## src/rtl/debug_blink_pkg.sv

```systemverilog
// Shared definitions for the LED debug blink link (transmitter and receiver).
// Frame layout: 32 slots per frame, slots 0..7 carry the debug byte LSB first,
// slots 8..31 are guard slots that must stay dark.
package debug_blink_pkg;

   localparam int DBG_SLOTS     = 32;
   localparam int DBG_DATA_BITS = 8;
   localparam int DBG_SLOT_W    = 5;

   typedef logic [DBG_SLOT_W-1:0] dbg_slot_t;

   localparam dbg_slot_t DBG_LAST_DATA_SLOT = dbg_slot_t'(DBG_DATA_BITS - 1);
   localparam dbg_slot_t DBG_LAST_SLOT      = dbg_slot_t'(DBG_SLOTS - 1);

   // True for slots that carry payload bits rather than guard time.
   function automatic logic isDataSlot(input dbg_slot_t slot);
      return slot <= DBG_LAST_DATA_SLOT;
   endfunction

endpackage

```

## src/rtl/sync2.sv

```systemverilog
// Generic two-flop synchronizer for bringing a single asynchronous bit
// into the clk domain. Both stages clear on the asynchronous reset.
module sync2 (
   input  logic clk,
   input  logic rst,
   input  logic i_d,
   output logic o_q
);

   logic r_meta;
   logic r_sync;

   // First stage may go metastable; second stage gives it a cycle to settle.
   always_ff @(posedge clk or posedge rst) begin
      if (rst) begin
         r_meta <= 1'b0;
         r_sync <= 1'b0;
      end else begin
         r_meta <= i_d;
         r_sync <= r_meta;
      end
   end

   assign o_q = r_sync;

endmodule

```

## src/rtl/debug_blink_rx.sv

```systemverilog
// Receive-side decoder for the LED debug blink pattern. Counts high samples
// of the synchronized blink line per slot, decodes each slot on tick, and
// rebuilds the debug byte once per 32-slot frame. Guard-slot activity is
// reported as a frame error at the end of the frame.
// Optional build macro DEBUG_BLINK_RX_PWM_CHECK_EN adds a pwm_err output that
// flags the line being high on two consecutive clk cycles.
module debug_blink_rx
   import debug_blink_pkg::*;
#(
   parameter int MIN_HITS = 1,
   parameter int HIT_W    = 8
) (
   input  logic                     clk,
   input  logic                     rst,
   input  logic                     tick,
   input  logic                     led_in,
   output logic [DBG_DATA_BITS-1:0] data_out,
   output logic                     data_valid,
   output logic                     frame_err
`ifdef DEBUG_BLINK_RX_PWM_CHECK_EN
   ,
   output logic                     pwm_err
`endif
);

   localparam int              IDX_W       = $clog2(DBG_DATA_BITS);
   localparam logic [HIT_W-1:0] HITS_MAX   = '1;
   localparam logic [HIT_W-1:0] MIN_HITS_W = HIT_W'(MIN_HITS);

   logic                       w_ledSync;
   logic [HIT_W-1:0]           r_hits;
   logic [HIT_W-1:0]           w_hitsNext;
   logic                       w_slotBit;
   dbg_slot_t                  r_slot;
   logic [DBG_DATA_BITS-2:0]   r_shift;
   logic [DBG_DATA_BITS-1:0]   r_dataOut;
   logic                       r_dataValid;
   logic                       r_frameErr;
   logic                       r_guardHit;

   sync2 u_sync (
      .clk (clk),
      .rst (rst),
      .i_d (led_in),
      .o_q (w_ledSync)
   );

   // Hit count including this cycle's sample (so the tick cycle counts toward
   // the closing slot), saturating instead of wrapping; decode the slot from it.
   always_comb begin
      w_hitsNext = r_hits;
      if (w_ledSync && (r_hits != HITS_MAX)) begin
         w_hitsNext = r_hits + 1'b1;
      end
      w_slotBit = (w_hitsNext >= MIN_HITS_W);
   end

   // Slot position and per-slot hit counter; every tick cycle closes a slot.
   always_ff @(posedge clk or posedge rst) begin
      if (rst) begin
         r_slot <= DBG_LAST_SLOT;
         r_hits <= '0;
      end else if (tick) begin
         r_slot <= r_slot + 1'b1;
         r_hits <= '0;
      end else begin
         r_hits <= w_hitsNext;
      end
   end

   // Frame assembly: collect data bits, publish the byte after slot 7, and
   // track guard activity until the frame closes with slot 31.
   always_ff @(posedge clk or posedge rst) begin
      if (rst) begin
         r_shift     <= '0;
         r_dataOut   <= '0;
         r_dataValid <= 1'b0;
         r_frameErr  <= 1'b0;
         r_guardHit  <= 1'b0;
      end else begin
         r_dataValid <= 1'b0;
         r_frameErr  <= 1'b0;
         if (tick) begin
            if (isDataSlot(r_slot)) begin
               if (r_slot == DBG_LAST_DATA_SLOT) begin
                  r_dataOut   <= {w_slotBit, r_shift};
                  r_dataValid <= 1'b1;
               end else begin
                  r_shift[r_slot[IDX_W-1:0]] <= w_slotBit;
               end
            end else begin
               if (w_slotBit) begin
                  r_guardHit <= 1'b1;
               end
               if (r_slot == DBG_LAST_SLOT) begin
                  r_frameErr <= r_guardHit | w_slotBit;
                  r_guardHit <= 1'b0;
               end
            end
         end
      end
   end

   assign data_out   = r_dataOut;
   assign data_valid = r_dataValid;
   assign frame_err  = r_frameErr;

`ifdef DEBUG_BLINK_RX_PWM_CHECK_EN
   logic r_ledPrev;
   logic r_pwmErr;

   // The transmitter never drives two high cycles in a row; flag it if seen.
   always_ff @(posedge clk or posedge rst) begin
      if (rst) begin
         r_ledPrev <= 1'b0;
         r_pwmErr  <= 1'b0;
      end else begin
         r_ledPrev <= w_ledSync;
         r_pwmErr  <= w_ledSync & r_ledPrev;
      end
   end

   assign pwm_err = r_pwmErr;
`endif

endmodule

```

## config.mk

```make
export PLATFORM = asap7
export DESIGN_NAME = debug_blink_rx
export DESIGN_NICKNAME = d
export VERILOG_FILES = /design/src/rtl/debug_blink_pkg.sv /design/src/rtl/sync2.sv /design/src/rtl/debug_blink_rx.sv
export SDC_FILE = /design/constraint.sdc
export NUM_CORES = 1
export LEC_CHECK = 0
export ABC_CLOCK_PERIOD_IN_PS = 284
export BUFFER_PORTS_ARGS = -buffer_cell BUFx3_ASAP7_75t_R
export CORE_UTILIZATION = 53
export CORNER = TC
export CTS_CLUSTER_DIAMETER = 5
export DETAILED_ROUTE_END_ITERATION = 7
export PLACE_DENSITY = 0.76
export SYNTH_ARGS = -nofsm -noshare
export SYNTH_HDL_FRONTEND = slang
export SYNTH_SLANG_ARGS = --single-unit
```

## constraint.sdc

```tcl
# times in ps, capacitances in fF
create_clock -name clk -period 284 [get_ports clk]
set_clock_uncertainty 10 [all_clocks]
set_input_delay 14.2 -clock clk [delete_from_list [all_inputs] [get_ports clk]]
set_output_delay 14.2 -clock clk [all_outputs]
set_load 2 [all_outputs]
```

==> impl_metrics.toml, run 1 <==
[outcome]
outcome = "complete, but fails checks"
failed_checks = "negative setup slack"

[synthesis]
post-synth-top-area-fraction_pct = 52.6
synth.yosys.seq_area_share_pct = 52.6
synthTopCellsByArea = "DFFASRHQNx1_ASAP7_75t_R (53%), OR3x1_ASAP7_75t_R (5.9%), OA21x2_ASAP7_75t_R (5.6%)"
yosys_register_bits = 33
synth.cell_area_um2 = 23.8
syn_area_cell_um2 = 0.150
post-synth-top-count-cell = "DFFASRHQNx1_ASAP7_75t_R"
yosysWarningCount = 1
yosys_most_used_dff = "DFFASRHQNx1_ASAP7_75t_R"
synth_cell_types = 23
post_synth_inst_count = 159
synthArstFlopShare_pct = 100
synth.cells.most_frequent = "DFFASRHQNx1_ASAP7_75t_R (33), INVx1_ASAP7_75t_R (23), OR3x1_ASAP7_75t_R (16), NAND2x1_ASAP7_75t_R (14), OA21x2_ASAP7_75t_R (13)"
synth_area_leader_cell = "DFFASRHQNx1_ASAP7_75t_R"

[floorplan]
die_area_um2 = 75.7
core-area_um2 = 43.0
die-width_um = 8.70
pin_count = 14
initial_core_util_pct = 55.3
core.rowCount = 24
chipHeight_um = 8.70

[sta]
report.final.hold_viol_count = 0
setup_violations = 9
fin_max_slew_vios = 0
max_freq_mhz = 3330
fin_worst_hold_slack_ps = 4.27
layout_setup_ws_ps = -16.5
timing.final.crit_share_pct = 106
worst_slew_margin_pct = 40.6
grt_setup_unrepaired = "yes"
layout_min_cycle_time_ps = 301
tightest_slew_ps = 190

[detailed_routing]
route.vias.total = 1600
detailedRoute.firstIterationViolations = 49
drc = 0
drt_first_pass_iters = 2
final_wl_um = 394
wl_per_cell_um = 1.41
drt.antenna.violating_nets = 0
vias_per_cell = 5.73

[hold_path]
hold_class = "primary input to flop"

[flow_run]
maxCapViolations = 0

[layout]
synthesis_to_layout_area_growth_pct = 26.7
antenna_cells_inserted = 0
final_layout_size_suffix_gt1_share_pct = 36.4
finalNetCount = 234
number_of_standard_cells_in_the_final_layout_excluding_fillers = 279

[worst_setup_path]
worstSetupStartpointType = "flop"
path_max_fanout = 8
crit_arrival_ps = 337
timing.critical_path.max_delay_family = "simple AND/OR/NAND/NOR gates"
worst-setup-path-type = "flop to flop"
critPathCaptureType = "flop"
cpMaxStageDelayCell = "DFFASRHQNx1_ASAP7_75t_R"
cp_num_buf_inv = 1
crit_required_ps = 321
worstPathCellList = "OR4x1, OR5x1, OA21x2, OR5x1, BUFx6f, OA21x2"
critical_path.max_stage_delay_ps = 68

[clock_tree]
cts_inserted_buffers = 5
ctsLongestPathBuffers = 2
post_cts_resized = 0
clkSinkCount = 33
cts_tree = "built"
worst_setup_hold_path_clk_slew_ps = 28
clock_tree.htree_level_count = 2
clkLatencyLatePin_ps = 52
clockRootBuffer = "BUFx2_ASAP7_75t_R"

[power_and_ir_drop]
clkPwrFrac_pct = 19.1
max-vdd-ir-drop_uv = 3650
net_sw_power_mw = 0.163
power.share.sequential_pct = 45.6
power_leakage_nw = 21.9
internal_power_mw = 0.337
switching_share_pct = 32.5
power_per_cell_area_nw_per_um2 = 16600
comb_power_share_pct = 35.3

[placed_design]
dp_hpwl_um = 302
dp_cells = 260
globalplace.congestion = 0.515
placement.io_buffers = 13

[global_route]
overflow = 0
pin_count_of_the_biggest_net_entering_global_routing = 22
grt.total_usage_pct = 6.91
grt_pass1_vias = 1450
global_route_wire_length_before_repair_um = 673
-- cell type report --
class	count	area (um^2)
clock buffer	8	0.846
fill	220	12.9
inverter	24	1.06
multi-input combinational	94	9.51
sequential	33	12.5
tap	48	1.40
tie	33	1.44
timing repair buffer	39	3.35
-- worst min-delay path, stage by stage --
cell and delay (ps):
BUFx2_ASAP7_75t_R 13, BUFx3_ASAP7_75t_R 17, BUFx2_ASAP7_75t_R 24, NOR2x1_ASAP7_75t_R 13
-- cells in the final DEF (no fill, tap or decap) --
cell and instances:
AND2x2_ASAP7_75t_R 11, AND3x1_ASAP7_75t_R 1, AO21x1_ASAP7_75t_R 3, AOI21x1_ASAP7_75t_R 8
BUFx10_ASAP7_75t_R 2, BUFx2_ASAP7_75t_R 14, BUFx3_ASAP7_75t_R 30, BUFx6f_ASAP7_75t_R 1
DFFASRHQNx1_ASAP7_75t_R 33, INVx1_ASAP7_75t_R 23, INVx2_ASAP7_75t_R 1, NAND2x1_ASAP7_75t_R 14
NOR2x1_ASAP7_75t_R 5, NOR3x1_ASAP7_75t_R 1, OA211x2_ASAP7_75t_R 3, OA21x2_ASAP7_75t_R 13
OAI21x1_ASAP7_75t_R 3, OR2x2_ASAP7_75t_R 2, OR3x1_ASAP7_75t_R 16, OR3x2_ASAP7_75t_R 1
OR4x1_ASAP7_75t_R 3, OR5x1_ASAP7_75t_R 4, TIEHIx1_ASAP7_75t_R 33, XNOR2x2_ASAP7_75t_R 5
XOR2x2_ASAP7_75t_R 1
-- sequential cells by signal (all words and copies together), names as in the netlist --
| signal | cells |
|---|---|
| data_out | 8 |
| data_valid | 1 |
| frame_err | 1 |
| r_guardHit | 1 |
| r_hits | 8 |
| r_shift | 7 |
| r_slot | 5 |
| u_sync.o_q | 1 |
| u_sync.r_meta | 1 |
-- layer usage --
layer,vias up,track usage [%],wire (um)
M7,-,0,0
M6,0,0,0
M5,0,2.04,7
M4,11,2.65,38
M3,95,13.1,199
M2,871,16.1,148
M1,623,-,-
-- worst paths after layout --
kind / from / to / slack [ps] / depth (start not counted)
setup reg to reg: r_hits[1] / data_out[7] / -17 / 6
min in group asynchronous: rst / r_hits[2] / 9 / 3
max in group asynchronous: rst / data_out[7] / 152 / 4
setup / recovery: r_hits[1] / data_out[7] / -17 / 6
hold reg to reg: u_sync.r_meta / u_sync.o_q / 39 / 1
hold / removal: tick / r_hits[1] / 4 / 4
-- through the flow --
stage	util [%]	setup WS, ps	instance area [um^2]	total power, mW	setup TNS (ps)
after CTS	69.6	-13.1	29.9	0.502	-92.2
after global placement	66.1	-10.4	28.4	0.403	-80.9
after global routing	70.0	-23.0	30.1	0.517	-178
after detailed placement	66.1	-10.7	28.4	0.407	-82.2
final	70.0	-16.5	30.1	0.500	-119
after floorplan	-	-35.5	25.2	0.366	-286
-- what timing repair did --
item / 4_1_cts / 5_1_grt
endpoints found under the hold margin: 21 / 0
setup buffers: 1 / 2
pin swaps: 2 / 2
setup endpoints to repair: 9 / 9
hold buffers: 8 / 0
-- power groups by stage --
stage                     clock network, mW  logic (mW)  registers (mW)
after global placement                    0       0.172           0.231
after detailed placement                  0       0.175           0.232
after floorplan                           0       0.144           0.223
after global routing                  0.101       0.185           0.231
after CTS                            0.0964       0.178           0.228
final                                0.0953       0.177           0.228
-- cell families (layout without fill, tap and decap cells) --
group	after synthesis	after routing	share of synthesized area, %
simple gates	58	58	22.4
flops	33	33	52.6
buf+inv	31	71	7.23
compound gates	30	30	13.5
xor+xnor	6	6	4.05
other cells	1	33	0.184
Power figures use the tool's default switching activity.
==> run 2: changes to the inputs <==
Settings changed: REMOVE_ABC_BUFFERS set to 1.
==> impl_metrics.toml, run 2 (synthesis gave the netlist of run 1 again) <==
[floorplan]
initial_core_util_pct = 55.3
die-width_um = 8.70
core-area_um2 = 43.0
die_area_um2 = 75.7
chipHeight_um = 8.70
core.rowCount = 24
pin_count = 14

[worst_setup_path]
crit_arrival_ps = 330
worstSetupStartpointType = "flop"
worst-setup-path-type = "flop to flop"
startpoint_of_the_lowest_slack_register_to_register_path = "u_sync.o_q"
critPathCaptureType = "flop"
path_max_fanout = 5
crit_required_ps = 321
worst_setup_path_startpoint = "u_sync.o_q"

[clock_tree]
worst_setup_hold_path_clk_slew_ps = 29
clock_tree.htree_level_count = 2
clkSinkCount = 33
clockRootBuffer = "BUFx2_ASAP7_75t_R"
clkLatencyLatePin_ps = 52
cts_tree = "built"
cts_inserted_buffers = 5
ctsLongestPathBuffers = 2

[layout]
stdcell_area_um2 = 30.1
final_layout_size_suffix_gt1_share_pct = 36.9
synthesis_to_layout_area_growth_pct = 26.6
antenna_cells_inserted = 0
finalNetCount = 236
number_of_standard_cells_in_the_final_layout_excluding_fillers = 281
most_frequent_cells_in_the_layout = "DFFASRHQNx1_ASAP7_75t_R (33), TIEHIx1_ASAP7_75t_R (33), BUFx3_ASAP7_75t_R (31)"

[sta]
worst_slew_margin_pct = 57.1
layout_min_cycle_time_ps = 293
report.final.hold_viol_count = 0
tightest_slew_ps = 137
grt_setup_unrepaired = "yes"
max_freq_mhz = 3410
final.setup.tns_ps = -17.3
timing.final.crit_share_pct = 103
layout_setup_ws_ps = -9.10
setup_violations = 6
fin_max_slew_vios = 0

[detailed_routing]
vias_per_cell = 5.64
drt.antenna.violating_nets = 0
drt_first_pass_iters = 2
route.vias.total = 1584
wl_per_cell_um = 1.38
final_wl_um = 389
drc = 0
detailedRoute.firstIterationViolations = 15

[power_and_ir_drop]
power_leakage_nw = 21.5
max-vdd-ir-drop_uv = 3350
power.total_mw = 0.485
power_per_cell_area_nw_per_um2 = 16100

[global_route]
grt_pass1_vias = 1533
grt.total_usage_pct = 6.94
global_route_wire_length_before_repair_um = 668
overflow = 0
pin_count_of_the_biggest_net_entering_global_routing = 21

[hold_path]
hold_class = "primary input to async pin"

[flow_run]
maxCapViolations = 0

[placed_design]
placement.io_buffers = 13
postPlaceCellArea_um2 = 28.4
dp_hpwl_um = 291
dp_cells = 260
globalplace.congestion = 0.486

[outcome]
outcome = "complete, but fails checks"
failed_checks = "negative setup slack"
-- run 2: changes by cell type in the layout (fill, tap and decap cells not counted), sizes merged --
cell  previous run  this run
OR5              4         5
INV             24        25
-- run 2: repair_timing --
action,CTS,global route
pin swaps,6,4
endpoints found under the setup margin,10,10
setup buffers,0,3
hold buffers,9,0
hold endpoints to repair,19,0
resized for setup,1,0
cloned,1,0
-- run 2: final cells by class --
cell class | instances | area (um^2)
clock buffers | 7 | 0.612
clock inverters | 1 | 0.0729
fillers | 226 | 12.9
inverters | 24 | 1.06
multi-input cells | 95 | 9.64
flip-flops and latches | 33 | 12.5
well taps | 48 | 1.40
tie cells | 33 | 1.44
repair buffers | 40 | 3.37
-- run 2: critical path, cell delays in order (launching register included) --
cell and delay, ps:
DFFASRHQNx1_ASAP7_75t_R 65, OR4x1_ASAP7_75t_R 45, OR5x1_ASAP7_75t_R 52, OA21x2_ASAP7_75t_R 23, OR5x2_ASAP7_75t_R 59, OA211x2_ASAP7_75t_R 35
-- run 2: per-stage QoR --
stage / setup WS, ps / hold WS, ps / util [%]
after floorplan: -49.4 / -6.18 / -
after global placement: -18.4 / 8.36 / 65.9
after detailed placement: -20.7 / 8.49 / 65.9
after CTS: -12.3 / 11.1 / 69.3
after global routing: -14.1 / 9.85 / 70.0
final: -9.10 / 10.4 / 70.0
-- run 2: path summary, 6_finish.rpt --
path	to	slack (ps)	cells after the start
setup / recovery	r_guardHit	-9	5
setup reg to reg	r_guardHit	-9	5
hold reg to reg	u_sync.o_q	36	1
min in group clk	r_slot[0]	15	4
max in group asynchronous	r_shift[1]	159	5
hold / removal	r_hits[6]	10	4
-- run 2: report_power, final --
part           switching [mW]  internal, mW
clock network          0.0447        0.0344
registers              0.0411         0.187
logic                  0.0777        0.0995
-- run 2: per-layer routing --
layer	global-route usage, %	wire length (um)	vias up
M1	-	-	631
M2	14.5	141	873
M3	14.3	206	67
M4	2.11	28	13
M5	3.11	13	0
M6	0	0	0
M7	0	0	-
==> run 3: changes to the inputs <==
Settings changed: CTS_CLUSTER_DIAMETER 5 to not set, SYNTH_HIERARCHICAL set to 1, SYNTH_MINIMUM_KEEP_SIZE set to 0.
==> impl_metrics.toml, run 3 <==
[synthesis]
synth_area_leader_cell = "DFFASRHQNx1_ASAP7_75t_R"
synth_simple_gate_area_share_pct = 20.6
synth.yosys.seq_area_share_pct = 51.1
post-synth-top-count-cell = "DFFASRHQNx1_ASAP7_75t_R"
yosys_most_used_dff = "DFFASRHQNx1_ASAP7_75t_R"
main_combinational_cell_family_by_area_after_synthesis = "simple AND/OR/NAND/NOR gates"
yosysWarningCount = 33
synthArstFlopShare_pct = 100
syn_area_cell_um2 = 0.147
post-synth-top-area-fraction_pct = 51.1
synth.cells.most_frequent = "DFFASRHQNx1_ASAP7_75t_R (33), INVx1_ASAP7_75t_R (20), OR3x1_ASAP7_75t_R (15), AND2x2_ASAP7_75t_R (13), AO21x1_ASAP7_75t_R (13)"
yosys_register_bits = 33
synth_cell_types = 29
synthTopCellsByArea = "DFFASRHQNx1_ASAP7_75t_R (51%), OR3x1_ASAP7_75t_R (5.4%), OA21x2_ASAP7_75t_R (5.0%)"
synth.cell_area_um2 = 24.5
synth-compound-area-share_pct = 17.5
post_synth_xor_area_fraction_pct = 2.62
post_synth_inst_count = 166
adder_and_majority_gate_portion_of_the_synthesized_area_pct = 0

[global_route]
gr-usage-m2_pct = 13.7
overflow = 0
pin_count_of_the_biggest_net_entering_global_routing = 19
global_route_wire_length_before_repair_um = 676
grt_pass1_vias = 1548
busiest_layer = "M3"
use_m3_pct = 15.2
grt.total_usage_pct = 6.92
grt_util_m4_pct = 2.68

[clock_tree]
worst_setup_hold_path_clk_slew_ps = 31
ctsLongestPathBuffers = 2
clock_tree.htree_level_count = 2
cts_tree = "built"
clkLatencyLatePin_ps = 52
post-cts-setup-buffers = 0
clkSinkCount = 33
cts_inserted_buffers = 5
clockRootBuffer = "BUFx2_ASAP7_75t_R"

[detailed_routing]
wl_per_cell_um = 1.41
final_wl_um = 401
detailedRoute.firstIterationViolations = 36
drt_first_pass_iters = 4
drt.antenna.violating_nets = 0
drc = 0
vias_per_cell = 5.68
route.vias.total = 1614

[worst_setup_path]
startpoint_of_the_lowest_slack_register_to_register_path = "r_hits[1]"
timing.critical_path.max_delay_family = "simple AND/OR/NAND/NOR gates"
worst-setup-path-type = "flop to flop"
crit_arrival_ps = 317
critical_path.most_common_cell = "OR4x2_ASAP7_75t_R"
worstRegToRegCells = 5
cp_num_buf_inv = 1
worstSetupStartpointType = "flop"
path_max_fanout = 10
cpMaxStageDelayCell = "DFFASRHQNx1_ASAP7_75t_R"
critical_path.max_stage_delay_ps = 68
crit_required_ps = 322
worstPathCellList = "BUFx3, OR4x2, OA21x2, OR4x2, OA22x2"
rr_endpoint = "data_out[7]"
critPathCaptureType = "flop"
timing.reg2reg.setup_slack_ps = 5

[sta]
max_freq_mhz = 3590
timing.final.crit_share_pct = 98.2
worst_slew_margin_pct = 58.5
report.final.hold_viol_count = 0
setup_violations = 0
layout_min_cycle_time_ps = 279
grt_setup_unrepaired = "no"
final.setup.tns_ps = 0
tightest_slew_ps = 133
fin_max_slew_vios = 0

[hold_path]
worst_hold_path_endpoint = "r_hits[6]"
min_delay_src = "tick"
number_of_cells_on_the_worst_hold_path = 5
hold_class = "primary input to flop"

[power_and_ir_drop]
max-vdd-ir-drop_uv = 3400
power_leakage_nw = 22.1
power_per_cell_area_nw_per_um2 = 16400

[layout]
finalNetCount = 239
nFillCells = 215
seqCellArea_um2 = 12.5
antenna_cells_inserted = 0
synthesis_to_layout_area_growth_pct = 24.6
multi_input_area_um2 = 9.97
most_frequent_cells_in_the_layout = "DFFASRHQNx1_ASAP7_75t_R (33), TIEHIx1_ASAP7_75t_R (33), BUFx3_ASAP7_75t_R (24)"
final_layout_size_suffix_gt1_share_pct = 36.9
utilization_pct = 69.7
number_of_standard_cells_in_the_final_layout_excluding_fillers = 284

[placed_design]
globalplace.congestion = 0.516
placement.io_buffers = 13
dp_cells = 264
dp_hpwl_um = 304

[floorplan]
core-area_um2 = 43.7
die-width_um = 8.79
die_area_um2 = 77.3
pin_count = 14
core.rowCount = 24
chipHeight_um = 8.79
initial_core_util_pct = 55.9

[flow_run]
maxCapViolations = 0

[outcome]
outcome = "finished clean"
run 3: cell families after synthesis:
| family | Yosys count |
|---|---|
| other cells | 2 |
| simple gates | 55 |
| flops | 33 |
| compound gates | 41 |
| buf+inv | 31 |
| xor+xnor | 4 |
run 3: where the power goes:
| group | total [mW] | switching (mW) | internal, mW | leakage (nW) |
|---|---|---|---|---|
| Sequential | 0.226 | 0.0391 | 0.187 | 5.77 |
| Clock | 0.0962 | 0.0456 | 0.0506 | 1.02 |
| Combinational | 0.179 | 0.0793 | 0.0998 | 15.3 |
run 3: cell type report:
| cell class | count | area share, % |
|---|---|---|
| tie cells | 33 | 4.73 |
| multi-input cells | 100 | 32.7 |
| inverters | 26 | 4.40 |
| well taps | 48 | 4.59 |
| clock buffers | 8 | 2.77 |
| repair buffers | 36 | 9.76 |
| flip-flops and latches | 33 | 41.0 |
run 3: worst register-to-register path, stage by stage (launching register included):
cell                     delay, ps
DFFASRHQNx1_ASAP7_75t_R         68
BUFx3_ASAP7_75t_R               29
OR4x2_ASAP7_75t_R               48
OA21x2_ASAP7_75t_R              28
OR4x2_ASAP7_75t_R               60
OA22x2_ASAP7_75t_R              34
run 3: through the flow:
stage	hold slack, ps	total power [mW]	setup WS [ps]	area, um^2
6_report	12.3	0.502	5.20	30.5
5_1_grt	11.5	0.520	2.65	30.5
4_1_cts	10.9	0.504	7.67	30.5
3_5_place_dp	4.53	0.408	-2.34	28.8
3_3_place_gp	4.22	0.403	6.93	28.8
2_1_floorplan	-14.0	0.363	-0.0844	25.3
run 3: how the worst max path moves through the flow:
stage               slack [ps]           to  cells after the start  startpoint
floorplan                -0.08    frame_err                      5   r_hits[0]
global route                 3  data_out[7]                      5   r_hits[2]
finish                       5  data_out[7]                      5   r_hits[1]
CTS                          8  data_out[7]                      5   r_hits[2]
detailed placement          -2    frame_err                      5   r_hits[2]
global placement             7   r_guardHit                      5   r_hits[2]
run 3: what timing repair did:
action	4_1_cts	5_1_grt
hold endpoints to repair	24	0
resized for setup	1	0
setup endpoints to repair	10	0
hold buffers	12	0
run 3: routing by layer:
metal / vias up / wire [um]
M1: 648 / -
M2: 869 / 136
M3: 85 / 217
M4: 12 / 39
M5: 0 / 7
M6: 0 / 0
M7: - / 0
